File: src/rtl/rx_bit_controller.sv
// USB full-speed receive sequencer: bit-timing recovery, stuff-bit removal,
// SYNC checking and byte framing for the RX shift register and FIFO.
module rx_bit_controller #(
    parameter int CLKS_PER_BIT = 8,
    parameter int SAMPLE_PT    = 3,
    parameter int STUFF_LIMIT  = 6
) (
    input  logic clk,
    input  logic n_rst,
    input  logic d_edge,
    input  logic d_orig,
    input  logic eop,
    output logic shift_enable,
    output logic byte_received,
    output logic rcving,
    output logic eop_done,
    output logic rx_error
);

    // state    | meaning
    // IDLE     | bus idle (J), waiting for the first transition
    // SYNC     | checking the 00000001 SYNC field
    // RECEIVE  | shifting data bits, framing bytes
    // EOP_WAIT | clean EOP seen, waiting for SE0 to end
    // ERR      | error, waiting for SE0 to come and go
    typedef enum logic [2:0] {IDLE, SYNC, RECEIVE, EOP_WAIT, ERR} state_t;

    localparam int PW = (CLKS_PER_BIT > 1) ? $clog2(CLKS_PER_BIT) : 1;
    localparam int OW = $clog2(STUFF_LIMIT + 1);
    localparam logic [PW-1:0] SAMPLE_V = PW'(SAMPLE_PT);
    localparam logic [PW-1:0] LAST_V   = PW'(CLKS_PER_BIT - 1);
    localparam logic [OW-1:0] STUFF_V  = OW'(STUFF_LIMIT);

    state_t        state;
    logic [PW-1:0] phase;
    logic [PW-1:0] next_phase;
    logic [2:0]    bit_cnt;
    logic [OW-1:0] ones;
    logic          byte_flag;
    logic          eop_flag;
    logic          err_flag;
    logic          eop_seen;
    logic          sample;
    logic          stuff_bit;
    logic          sync_bit;

    assign next_phase = (phase == LAST_V) ? '0 : phase + 1'b1;
    assign sample     = (phase == SAMPLE_V) && ((state == SYNC) || (state == RECEIVE));
    assign stuff_bit  = (ones == STUFF_V);
    assign sync_bit   = (bit_cnt == 3'd7);

    assign shift_enable  = sample && (state == RECEIVE) && !eop && !stuff_bit;
    assign byte_received = byte_flag;
    assign eop_done      = eop_flag;
    assign rx_error      = err_flag;
    assign rcving        = (state == SYNC) || (state == RECEIVE) || (state == EOP_WAIT);

    always_ff @(posedge clk or negedge n_rst) begin
        if (!n_rst) begin
            state     <= IDLE;
            phase     <= '0;
            bit_cnt   <= '0;
            ones      <= '0;
            byte_flag <= 1'b0;
            eop_flag  <= 1'b0;
            err_flag  <= 1'b0;
            eop_seen  <= 1'b0;
        end else begin
            byte_flag <= 1'b0;
            eop_flag  <= 1'b0;
            // an edge realigns the bit clock; a coincident sample still uses the old phase
            if (state != IDLE)
                phase <= d_edge ? '0 : next_phase;

            case (state)
                IDLE: begin
                    if (d_edge) begin
                        state    <= SYNC;
                        phase    <= '0;
                        bit_cnt  <= '0;
                        ones     <= '0;
                        err_flag <= 1'b0;
                    end
                end

                SYNC: begin
                    if (sample) begin
                        if (eop) begin
                            state    <= ERR;
                            err_flag <= 1'b1;
                            eop_seen <= 1'b1;
                        end else if (stuff_bit) begin
                            ones <= '0;
                            if (d_orig) begin
                                state    <= ERR;
                                err_flag <= 1'b1;
                                eop_seen <= 1'b0;
                            end
                        end else begin
                            ones <= d_orig ? ones + 1'b1 : '0;
                            if (d_orig != sync_bit) begin
                                state    <= ERR;
                                err_flag <= 1'b1;
                                eop_seen <= 1'b0;
                            end else if (sync_bit) begin
                                state   <= RECEIVE;
                                bit_cnt <= '0;
                            end else begin
                                bit_cnt <= bit_cnt + 3'd1;
                            end
                        end
                    end
                end

                RECEIVE: begin
                    if (sample) begin
                        if (eop) begin
                            if (bit_cnt == 3'd0) begin
                                state    <= EOP_WAIT;
                                eop_flag <= 1'b1;
                            end else begin
                                state    <= ERR;
                                err_flag <= 1'b1;
                                eop_seen <= 1'b1;
                            end
                        end else if (stuff_bit) begin
                            ones <= '0;
                            if (d_orig) begin
                                state    <= ERR;
                                err_flag <= 1'b1;
                                eop_seen <= 1'b0;
                            end
                        end else begin
                            ones    <= d_orig ? ones + 1'b1 : '0;
                            bit_cnt <= bit_cnt + 3'd1;
                            if (bit_cnt == 3'd7)
                                byte_flag <= 1'b1;
                        end
                    end
                end

                EOP_WAIT: begin
                    if (!eop)
                        state <= IDLE;
                end

                ERR: begin
                    if (eop)
                        eop_seen <= 1'b1;
                    else if (eop_seen)
                        state <= IDLE;
                end

                default: state <= IDLE;
            endcase
        end
    end

endmodule
File: config.mk
export PLATFORM = asap7
export DESIGN_NAME = rx_bit_controller
export DESIGN_NICKNAME = d
export VERILOG_FILES = /design/src/rtl/rx_bit_controller.sv
export SDC_FILE = /design/constraint.sdc
export NUM_CORES = 1
export LEC_CHECK = 0
export ABC_AREA = 1
export CORE_MARGIN = 1.2
export CORE_UTILIZATION = 55
export CORNER = WC
export DETAILED_ROUTE_END_ITERATION = 10
export DONT_BUFFER_PORTS = 1
export PLACE_DENSITY_LB_ADDON = 0.25
export SYNTH_ARGS = -nofsm -noshare
export SYNTH_HDL_FRONTEND = slang
export SYNTH_SLANG_ARGS = --single-unit
File: constraint.sdc
# times in ps, capacitances in fF
create_clock -name clk -period 500 [get_ports clk]
set_input_delay 25 -clock clk [delete_from_list [all_inputs] [get_ports clk]]
set_output_delay 25 -clock clk [all_outputs]
set_load 2 [all_outputs]
== Yosys cells after proc, flatten, opt, wreduce, memory -nomap -nowiden ==
Index checks and enable logic that the tools add are counted.
Widths: inputs -> output; s select.

* Add/sub/neg operators: 3
* Multipliers: 0
* Divide/modulo/power cells: 0
* Order comparisons: 0
* Equal/unequal tests: 27
* Shifts and indexed selects: 0
* Multiplexer cells: 65
* Bitwise operators: 0
* Reductions and logical operators: 20

{| class="wikitable"
|+ Operator list
! operator !! number
|-
| $mux 3 || 32
|-
| $mux 1 || 28
|-
| $ne 2x2->1 const B || 13
|-
| $pmux 3 s5 || 1
|-
| $reduce_and 7->1 || 2
|-
| $eq 3x3->1 const B || 4
|-
| $add 3x1->3 const B || 3
|-
| $eq 3x2->1 const B || 3
|-
| $pmux 3 s3 || 1
|-
| $reduce_and 9->1 || 1
|-
| $reduce_bool 3->1 || 3
|-
| $reduce_and 8->1 || 1
|-
| $logic_not 3->1 || 2
|-
| $ne 3x3->1 const B || 2
|-
| $pmux 1 s3 || 2
|-
| $pmux 3 s2 || 1
|-
| $ne 5x4->1 const B || 1
|-
| $logic_and 1x1->1 || 4
|-
| $ne 4x3->1 const B || 1
|-
| $reduce_and 4->1 || 1
|-
| $eq 3x1->1 const B || 1
|-
| $logic_not 1->1 || 2
|-
| $logic_or 1x1->1 || 2
|-
| $ne 2x1->1 const B || 1
|-
| other kinds (3) || 3
|}

* Flip-flop bits (word level): 16
* Latch bits: 0
* Memory bits (writable): 0
* Bits in read-only memories: 0
* Input port bits: 5
* Output and inout bits: 5
* Logic and storage cells: 123
* Memories kept: 0

== Logic depth before layout (Yosys ltp) ==
Gate-level depths: netlist of the first run.

* Word-level depth: 7
* Mapped depth: 10
* Depth with buffers taken out: 9

== Worst setup path before layout of the first run ==
OpenSTA, ideal clock, no wires.

* Path type: register to register
* Start point: register state[1]
* End point: register state[0]
* Setup time: 35.4 ps
* Data arrival time: 384.3 ps
* Data required time: 464.6 ps
* Slack: 80.3 ps
* Stages on the path, launching flop included: 10
* Path buffers: 1
* Period minus slack after synthesis: 419.7 ps
* Cell sequence: DFFASRHQNx1 > INVx2 > AND3x1 > BUFx6f > NOR2x2 > OAI21x1 > INVx3 > NAND2x2 > NAND2x1 > NAND2x2

* Word-level cells in the longest chain between the ends: 5
* Elaborated cells between the ends (all ways): 17
* Those cells by class: 12 x eq/ne; 1 x mux; 4 x reduce/logical

{| class="wikitable"
|+ Ends and longest elaborated chain
! what !! RTL line !! source
|-
| from (decl) || 34 || <nowiki>state_t state;</nowiki>
|-
| from (signal assigned) || 60 || <nowiki>state <= IDLE;</nowiki>
|-
| from (signal assigned) || 78 || <nowiki>state <= SYNC;</nowiki>
|-
| from (signal assigned) || 89 || <nowiki>state <= ERR;</nowiki>
|-
| $eq 3x1->1 or $eq 3x2->1 (tied branches) || 48, 75 ||
|-
| $logic_or 1x1->1 || 48 || <nowiki>assign sample = (phase == SAMPLE_V) && ((state == SYNC) || (state == RECEIVE));</nowiki>
|-
| $logic_and 1x1->1 || 48 ||
|-
| $ne 2x2->1 (no source line) || n/a ||
|-
| $reduce_and 8->1 (no source line) || n/a ||
|}

Several ways; a longest one is shown, not always the timed one.
A chain may end at the register's enable or synchronous reset.

== Final worst setup path of the first run ==
* Start point: register state[1]
* End point: register bit_cnt[0]

* Word-level cells in the longest chain between the ends: 5
* Elaborated cells between the ends (all ways): 16
* Those cells by class: 10 x eq/ne; 1 x mux; 5 x reduce/logical

{| class="wikitable"
|+ Ends and longest elaborated chain
! what !! RTL line !! source
|-
| $eq 3x1->1 or $eq 3x2->1 (tied branches) || 48, 75 ||
|-
| $logic_or 1x1->1 || 48 ||
|-
| $logic_and 1x1->1 || 48 ||
|-
| $ne 2x2->1 (no source line) || n/a ||
|-
| $reduce_and 9->1 (no source line) || n/a ||
|-
| to (signal assigned) || 109 || <nowiki>bit_cnt <= bit_cnt + 3'd1;</nowiki>
|-
| to (signal assigned) || 135 || <nowiki>bit_cnt <= bit_cnt + 3'd1;</nowiki>
|-
| to (decl) || 37 || <nowiki>logic [2:0] bit_cnt;</nowiki>
|}

Several ways; a longest one is shown, not always the timed one.

==> results.cfg, run 1 <==
[route]
drtAntennaViolNets = 0
vias = 1425
drt_wl_total_um = 351
wl_m4_um = 41
wl_per_cell_um = 1.475
routed-wl-m3_um = 184
drtPass1Iterations = 3
drt_iter0_markers = 22
drt-m2-wl_um = 116
drc_errors = 0
via_per_inst = 5.987

[sta]
max_slew_margin = 0.6580
fin_crit_sh = 0.9393
rsz0062_at_grt = no
min_period_ps = 469.6
finalSetupTns_ps = 0
setup_viol = 0
skew_ps = 5.363
hold_viol_final = 0
worst_pin_slew_ps = 109.4
fmax_mhz = 2129
slew_violations = 0

[critical_path]
start_kind = register
cp_max_fo = 5
cp_cell_sequence = INVx2, AND3x1, BUFx2, AO21x1, OAI21x1, INVx1, OAI21x1, NAND2x2
crit_arrival_ps = 510
cp_slowest_cell = DFFASRHQNx1
critPathRequiredTime_ps = 541
endpoint_kind = register
setup.worst_path.class = register to register
critPathMostFrequentCell = OAI21x1
max_stage_delay_ps = 129

[floorplan]
initial_core_util = 0.5767
die_area_um2 = 72.88
die_x_um = 8.537
coreArea_um2 = 35.93
die_height_um = 8.537
io-pin-count = 10
rows = 22

[synthesis]
synthXorXnorAreaFrac = 0.01548
synth_comb_area_leader = simple AND/OR/NAND/NOR gates
synth-simple-area-share = 0.4110
synth_warnings = 1
synth.avg_cell_area_um2 = 0.1248
synthCells = 166
ys_ff_latch = 16
synth-seq-area-share = 0.2928
synth-adder-area-share = 0
synthesis.area_um2 = 20.72
synth_compound_area_frac = 0.1795
yosysUniqueCellTypes = 25

[power]
pwr-share-seq = 0.239
p_sw_uw = 104.3
p_per_area_nw_per_um2 = 8569
peakVddDrop_mv = 2.981
p_clk_frac = 0.100
p_sw_frac = 0.5180
p_leak_uw = 0.2202
internal_power_uw = 96.79
comb_power_share = 0.661

[cts]
ctsResizeCount = 0
cts_setup_buffers = 0
clkTransAtPathRegs_ps = 47
cts_tree = done
clock_latency_ps = 67
cts_made_buffers = 3
htreeDepth = 1
cts_hold_buffers = 8
cts_root_buffer = BUFx2
cts.sinks = 16
clk_path_buf_depth = 2

[cells_and_area]
num-fill-cells = 186
multi_input_comb_area_um2 = 12.55
area_delta_synth_final_pct = 13.37
stdcell_area_um2 = 23.49
ff_latch_area_um2 = 6.065
drive_gt1_frac = 0.2887
final_nets = 200
layout_common_cells = NAND2x1, INVx1, OAI21x1
num_antenna_cells = 0

[place]
routabilityCongestion = 0.4838
placed_area_um2 = 22.44
dp.final_hpwl_um = 286.7
portBuffers = 0

[grt]
grt_max_degree = 17
grtUsageTotal = 0.06649
grt_pass1_vias = 1340
grt_overflow = 0
grt_pass1_wl_um = 595

[run_status]
status = complete, no violations

[job]
maxCapViolCount = 0

[hold_path]
hold_class = primary input to async pin
worst max-delay path: cells and delay by family, from the launching register on:
| family | cells | cell delay [ps] |
|---|---|---|
| simple gates | 2 | 84 |
| compound gates | 3 | 98 |
| flops | 1 | 129 |
| buf+inv | 3 | 130 |
state kept, by name (all words and copies together) (netlist names):
signal         flops
rx_error           1
byte_received      1
bit_cnt            3
eop_done           1
state              3
eop_seen           1
phase              3
ones               3
cells in the mapped netlist, drive strengths merged:
library cell / count / area share
AND3: 9 / 0.038
AOI21: 7 / 0.039
AO21: 1 / 0.0042
NOR2: 16 / 0.076
OR2: 1 / 0.0042
NOR3: 4 / 0.031
NAND3: 6 / 0.046
OA21: 7 / 0.034
BUF: 5 / 0.028
OAI21: 18 / 0.10
INV: 29 / 0.071
TIEHI: 1 / 0.0021
NAND2: 31 / 0.16
AND2: 7 / 0.030
XOR2: 2 / 0.015
OR3: 4 / 0.017
DFFASRHQN: 16 / 0.29
AND4: 2 / 0.0099
per-layer routing:
layer,GRT usage,share of wire
M2,0.1405,0.33
M3,0.1444,0.52
M4,0.01644,0.12
M5,0.01963,0.023
M6,0,0
M7,0,0
area by class of cell:
class                      count  area share
timing repair buffer          14     0.04345
inverter                      29     0.06269
sequential                    16      0.2582
tap                           44     0.05462
tie                           16     0.02980
multi-input combinational    115      0.5345
clock buffer                   4     0.01676
final timing paths:
check                                startpoint                endpoint  slack, ps  cells past startpoint
max                        state[1]$_DFFE_PN0P_  bit_cnt[0]$_DFFE_PN0P_         30                      8
min                                       n_rst    rx_error$_DFFE_PN0P_          7                      3
max reg2reg                state[1]$_DFFE_PN0P_  bit_cnt[0]$_DFFE_PN0P_         30                      8
min reg2reg                 ones[1]$_DFFE_PN0P_     ones[1]$_DFFE_PN0P_        104                      1
max in group asynchronous                 n_rst     ones[1]$_DFFE_PN0P_        459                      3
min in group clk                            eop    eop_seen$_DFFE_PN0P_          8                      4
stage by stage:
stage	setup slack (ps)	hold WS (ps)	utilization	std cells	total power (uW)
2_1_floorplan	80.30	-3.248	-	181	168.5
3_3_place_gp	47.72	-2.729	0.6246	225	176.5
3_5_place_dp	36.41	-2.684	0.6246	225	179.0
4_1_cts	29.26	0.01160	0.6518	237	201.9
5_1_grt	12.66	4.222	0.6538	238	210.6
6_report	30.36	7.431	0.6538	238	201.3
cells by family (layout without fill, tap and decap cells):
logic type      Yosys count  count (layout)
xor+xnor                  2               2
other cells               1              16
simple gates             80              80
flops                    16              16
compound gates           33              33
buf+inv                  34              47
power groups by stage:
stage / logic, uW / registers [uW] / clock network (uW)
4_1_cts: 133 / 48.2 / 20.3
3_5_place_dp: 130 / 49.0 / 0
5_1_grt: 140 / 49.0 / 21.4
6_report: 133 / 48.2 / 20.1
2_1_floorplan: 123 / 45.8 / 0
3_3_place_gp: 128 / 48.7 / 0
Power figures use the tool's default switching activity.
==> run 2, diff against run 1 <==
==> constraint.sdc (replaced) <==
# times in ps, capacitances in fF
create_clock -name clk -period 490 [get_ports clk]
set_input_delay 24.5 -clock clk [delete_from_list [all_inputs] [get_ports clk]]
set_output_delay 24.5 -clock clk [all_outputs]
set_load 2 [all_outputs]
==> run 2 against run 1 <==
- hold slack worse by 5.5 ps
- global-route usage about the same
- die area unchanged
- maximum frequency down 1.6%
- clock skew down 0.43 ps
- non-clock buffer count down 1
- routed wire length down 0.57%
- combinational power about the same
- via count down 3.5%
- power up 1.7%
- largest cell class unchanged
==> results.cfg, run 2 (synthesized netlist as in run 1, its figures left out) <==
[grt]
grt_pass1_wl_um = 596
grtUsageTotal = 0.06671
grt_overflow = 0
grt_pass1_vias = 1359
grt_max_degree = 17

[route]
drc_errors = 0
drt_wl_total_um = 349
drtPass1Iterations = 2
vias = 1375
drtAntennaViolNets = 0
via_per_inst = 5.802
drt_iter0_markers = 29
wl_per_cell_um = 1.473

[place]
routabilityCongestion = 0.4833
pre_cts_ws_ps = 28.22
placed_area_um2 = 22.37
dp.final_hpwl_um = 276.7
portBuffers = 0
dp.cells = 224

[power]
pwr-share-seq = 0.237
p_clk_frac = 0.099
p_per_area_nw_per_um2 = 8735
p_leak_uw = 0.2205
internal_power_uw = 98.71
p_total_uw = 204.8
p_sw_frac = 0.5169
comb_power_share = 0.664
p_sw_uw = 105.9
peakVddDrop_mv = 3.103

[sta]
fin_crit_sh = 0.9737
fin_ws_ps = 12.89
hold_viol_final = 0
min_period_ps = 477.1
max_slew_margin = 0.6545
fmax_mhz = 2096
skew_ps = 4.933
worst_pin_slew_ps = 110.5
setup_viol = 0
slew_violations = 0
whs_ps = 1.931

[cts]
htreeDepth = 1
cts_tree = done
cts.sinks = 16
cts_root_buffer = BUFx2
clk_path_buf_depth = 2
clkTransAtPathRegs_ps = 45
clock_latency_ps = 67
cts_made_buffers = 3

[cells_and_area]
num_antenna_cells = 0
num-fill-cells = 193
multi_input_comb_area_um2 = 12.55
ff_latch_area_um2 = 6.065
area_delta_synth_final_pct = 13.16
drive_gt1_frac = 0.2850
final_nets = 199
instances_no_fill = 237
stdcell_area_um2 = 23.44
layout_common_cells = NAND2x1, INVx1, OAI21x1

[floorplan]
die_area_um2 = 72.88
initial_core_util = 0.5767
rows = 22
coreArea_um2 = 35.93
die_x_um = 8.537
io-pin-count = 10
die_height_um = 8.537

[critical_path]
endpoint_kind = register
start_kind = register
setup.worst_path.class = register to register
cp_max_fo = 6
critPathRequiredTime_ps = 535
crit_arrival_ps = 523

[hold_path]
hold_class = primary input to register

[run_status]
status = complete, no violations

[job]
maxCapViolCount = 0
[run 2: power by group through the flow]
stage,sequential (uW),clock [uW],combinational [uW]
floorplan,46.7,0,125
global placement,49.3,0,129
detailed placement,49.7,0,131
CTS,48.9,20.5,134
global route,49.4,21.5,143
finish,48.6,20.3,136
[run 2: through the flow]
stage          TNS [ps]    util
2_1_floorplan         0       -
3_3_place_gp          0  0.6226
3_5_place_dp          0  0.6226
4_1_cts               0  0.6498
5_1_grt         -0.8764  0.6526
6_report              0  0.6526
[run 2: final timing paths]
check,start,to,slack (ps),cells after the start
max,state[0]$_DFFE_PN0P_,eop_seen$_DFFE_PN0P_,13,9
min,d_edge,rx_error$_DFFE_PN0P_,2,3
max reg2reg,state[0]$_DFFE_PN0P_,eop_seen$_DFFE_PN0P_,13,9
min reg2reg,ones[1]$_DFFE_PN0P_,ones[1]$_DFFE_PN0P_,104,1
max in group asynchronous,n_rst,ones[0]$_DFFE_PN0P_,449,3
min in group asynchronous,n_rst,bit_cnt[1]$_DFFE_PN0P_,7,3
[run 2: worst max-delay path, cell delays in order (launching register included)]
cell         delay [ps]
DFFASRHQNx1         121
INVx2                30
AND3x1               81
NOR2x2               43
OAI21x1              54
INVx3                30
NAND2x2              27
OAI21x1              23
NAND2x2              18
BUFx2                27
[run 2: layout make-up]
type / instances / area share
Multi-Input combinational cell: 115 / 0.5354
Sequential cell: 16 / 0.2587
Inverter: 29 / 0.06281
Tap cell: 44 / 0.05473
Timing Repair Buffer: 13 / 0.04167
Tie cell: 16 / 0.02985
Clock buffer: 4 / 0.01679
[run 2: metal layers]
metal / GRT usage / wire length, um / share of wire
M6: 0 / 0 / 0
M7: 0 / 0 / 0
M5: 0.02454 / 10 / 0.029
M2: 0.1416 / 131 / 0.38
M4: 0.01879 / 30 / 0.086
M3: 0.1390 / 176 / 0.50
[run 2: repair_timing]
action	CTS	global route
gates resized for setup	0	1
hold buffers	8	0
hold endpoints to repair	24	0
setup endpoints to repair	0	1
setup buffers	0	1
==> run 3, diff against run 2 <==
--- a/config.mk
+++ b/config.mk
@@ -11,7 +11,7 @@
 export CORNER = WC
 export DETAILED_ROUTE_END_ITERATION = 10
 export DONT_BUFFER_PORTS = 1
-export PLACE_DENSITY_LB_ADDON = 0.25
+export PLACE_DENSITY = 0.75
 export SYNTH_ARGS = -nofsm -noshare
 export SYNTH_HDL_FRONTEND = slang
 export SYNTH_SLANG_ARGS = --single-unit
==> run 3 against run 2 <==
- highest routed layer unchanged
- sequential share of layout area barely moved
- flip-flop and latch count unchanged
- clock-buffer cell count shrank 1
- sequential power rose by 1%
==> results.cfg, run 3 (synthesized netlist as in run 1, its figures left out) <==
[cells_and_area]
num_antenna_cells = 0
layout_common_cells = NAND2x1, INVx1, BUFx2
drive_gt1_frac = 0.2923
area_delta_synth_final_pct = 13.23
final_nets = 202
num-fill-cells = 216

[cts]
clkTransAtPathRegs_ps = 42
clk_path_buf_depth = 2
clock_latency_ps = 63
htreeDepth = 1
cts_made_buffers = 3
cts_root_buffer = BUFx2
cts_tree = done
cts.sinks = 16

[place]
routabilityCongestion = 0.4929
portBuffers = 0
dp.final_hpwl_um = 280.7

[power]
p_sw_uw = 105.4
p_leak_uw = 0.2199
p_total_uw = 200.8
p_clk_frac = 0.070
pwr-share-seq = 0.245
comb_power_share = 0.685
peakVddDrop_mv = 2.886
p_per_area_nw_per_um2 = 8558
p_sw_frac = 0.5252
internal_power_uw = 95.11

[critical_path]
cp_max_fo = 5
setup.worst_path.class = register to register
crit_end = eop_seen$_DFFE_PN0P_
start_kind = register
r2r-start = state[0]$_DFFE_PN0P_
r2r-end = eop_seen$_DFFE_PN0P_
startpoint = state[0]$_DFFE_PN0P_
critPathRequiredTime_ps = 531
endpoint_kind = register
reg2reg_depth = 10
reg2reg_slack_ps = 17
crit_arrival_ps = 514

[floorplan]
rows = 22
initial_core_util = 0.5767
die_x_um = 8.537
io-pin-count = 10
coreArea_um2 = 35.93
die_height_um = 8.537
die_area_um2 = 72.88

[grt]
grt_max_degree = 17
grtUsageTotal = 0.06531
grt_overflow = 0
grt_pass1_wl_um = 591
grt_pass1_vias = 1323

[route]
drt_wl_total_um = 345
vias = 1408
drtPass1Iterations = 2
drt_iter0_markers = 24
drtAntennaViolNets = 0
wl_per_cell_um = 1.444
via_per_inst = 5.891
drc_errors = 0

[sta]
rsz0062_at_grt = no
min_period_ps = 472.9
hold_viol_final = 0
slew_violations = 0
max_slew_margin = 0.6605
fmax_mhz = 2115
setup_viol = 0
skew_ps = 4.989
finalSetupTns_ps = 0
fin_crit_sh = 0.9650
worst_pin_slew_ps = 108.7

[run_status]
status = complete, no violations

[job]
maxCapViolCount = 0

[hold_path]
hold_class = primary input to register
==> run 3: cell count changes in the layout (fill, tap and decap cells not counted) <==
| cell | previous run | this run |
|---|---|---|
| BUFx8 | 1 | 0 |
| BUFx3 | 2 | 0 |
| BUFx2 | 14 | 19 |
==> run 3: timing repair <==
| item | 4_1_cts | 5_1_grt |
|---|---|---|
| hold endpoints to repair | 24 | 0 |
| setup buffers | 0 | 1 |
| hold buffers | 8 | 0 |
| endpoints found under the setup margin | 0 | 1 |
| resized for setup | 0 | 0 |
==> run 3: cell type report <==
type	instances	area, um^2	area share
tap	44	1.283	0.05469
sequential	16	6.065	0.2585
timing repair buffer	16	1.166	0.04972
clock buffer	3	0.2187	0.009323
inverter	29	1.473	0.06277
tie	16	0.6998	0.02983
multi-input combinational	115	12.55	0.5351
==> run 3: worst min-delay path by stage <==
| stage | start | end | slack [ps] | cells past startpoint |
|---|---|---|---|---|
| 6_report | eop | state[2]$_DFFE_PN0P_ | 2 | 4 |
| 5_1_grt | eop | state[2]$_DFFE_PN0P_ | 0.9 | 4 |
| 4_1_cts | eop | state[2]$_DFFE_PN0P_ | 0.4 | 4 |
| 3_5_place_dp | n_rst | eop_seen$_DFFE_PN0P_ | -3 | 0 |
| 3_3_place_gp | n_rst | eop_seen$_DFFE_PN0P_ | -3 | 0 |
| 2_1_floorplan | n_rst | bit_cnt[0]$_DFFE_PN0P_ | -4 | 0 |
==> run 3: metrics by stage <==
stage / cell area, um^2 / setup slack (ps) / cells / hold WS [ps] / util
floorplan: 21.37 / 70.30 / 181 / -3.748 / -
finish: 23.46 / 17.15 / 239 / 1.931 / 0.6530
global placement: 22.58 / 48.37 / 227 / -3.332 / 0.6287
CTS: 23.39 / 15.42 / 238 / 0.4328 / 0.6510
detailed placement: 22.58 / 39.99 / 227 / -3.373 / 0.6287
global route: 23.46 / 1.248 / 239 / 0.9220 / 0.6530
==> run 3: per-layer routing <==
| layer | up-vias | part of all wire | routed length, um | global-route usage |
|---|---|---|---|---|
| M7 | - | 0 | 0 | 0 |
| M1 | 565 | - | - | - |
| M2 | 778 | 0.38 | 131 | 0.1454 |
| M5 | 0 | 0.023 | 8 | 0.01595 |
| M4 | 8 | 0.090 | 31 | 0.01762 |
| M6 | 0 | 0 | 0 | 0 |
| M3 | 57 | 0.50 | 174 | 0.1371 |
==> run 3: worst max-delay path, stage by stage, from the launching register on <==
cell,delay [ps]
DFFASRHQNx1,131
INVx2,31
AND3x1,68
BUFx2,52
NAND2x1,23
INVx1,22
AOI21x1,29
NAND2x2,25
OAI21x1,23
NAND2x2,18
BUFx2,27
==> run 3: power by group through the flow <==
stage                     clock (uW)  sequential, uW  combinational, uW
final                           14.0            49.2                138
after global routing            15.6            50.1                145
after CTS                       14.4            49.3                138
after detailed placement           0            50.1                134
after global placement             0            49.9                132
after floorplan                    0            46.7                125
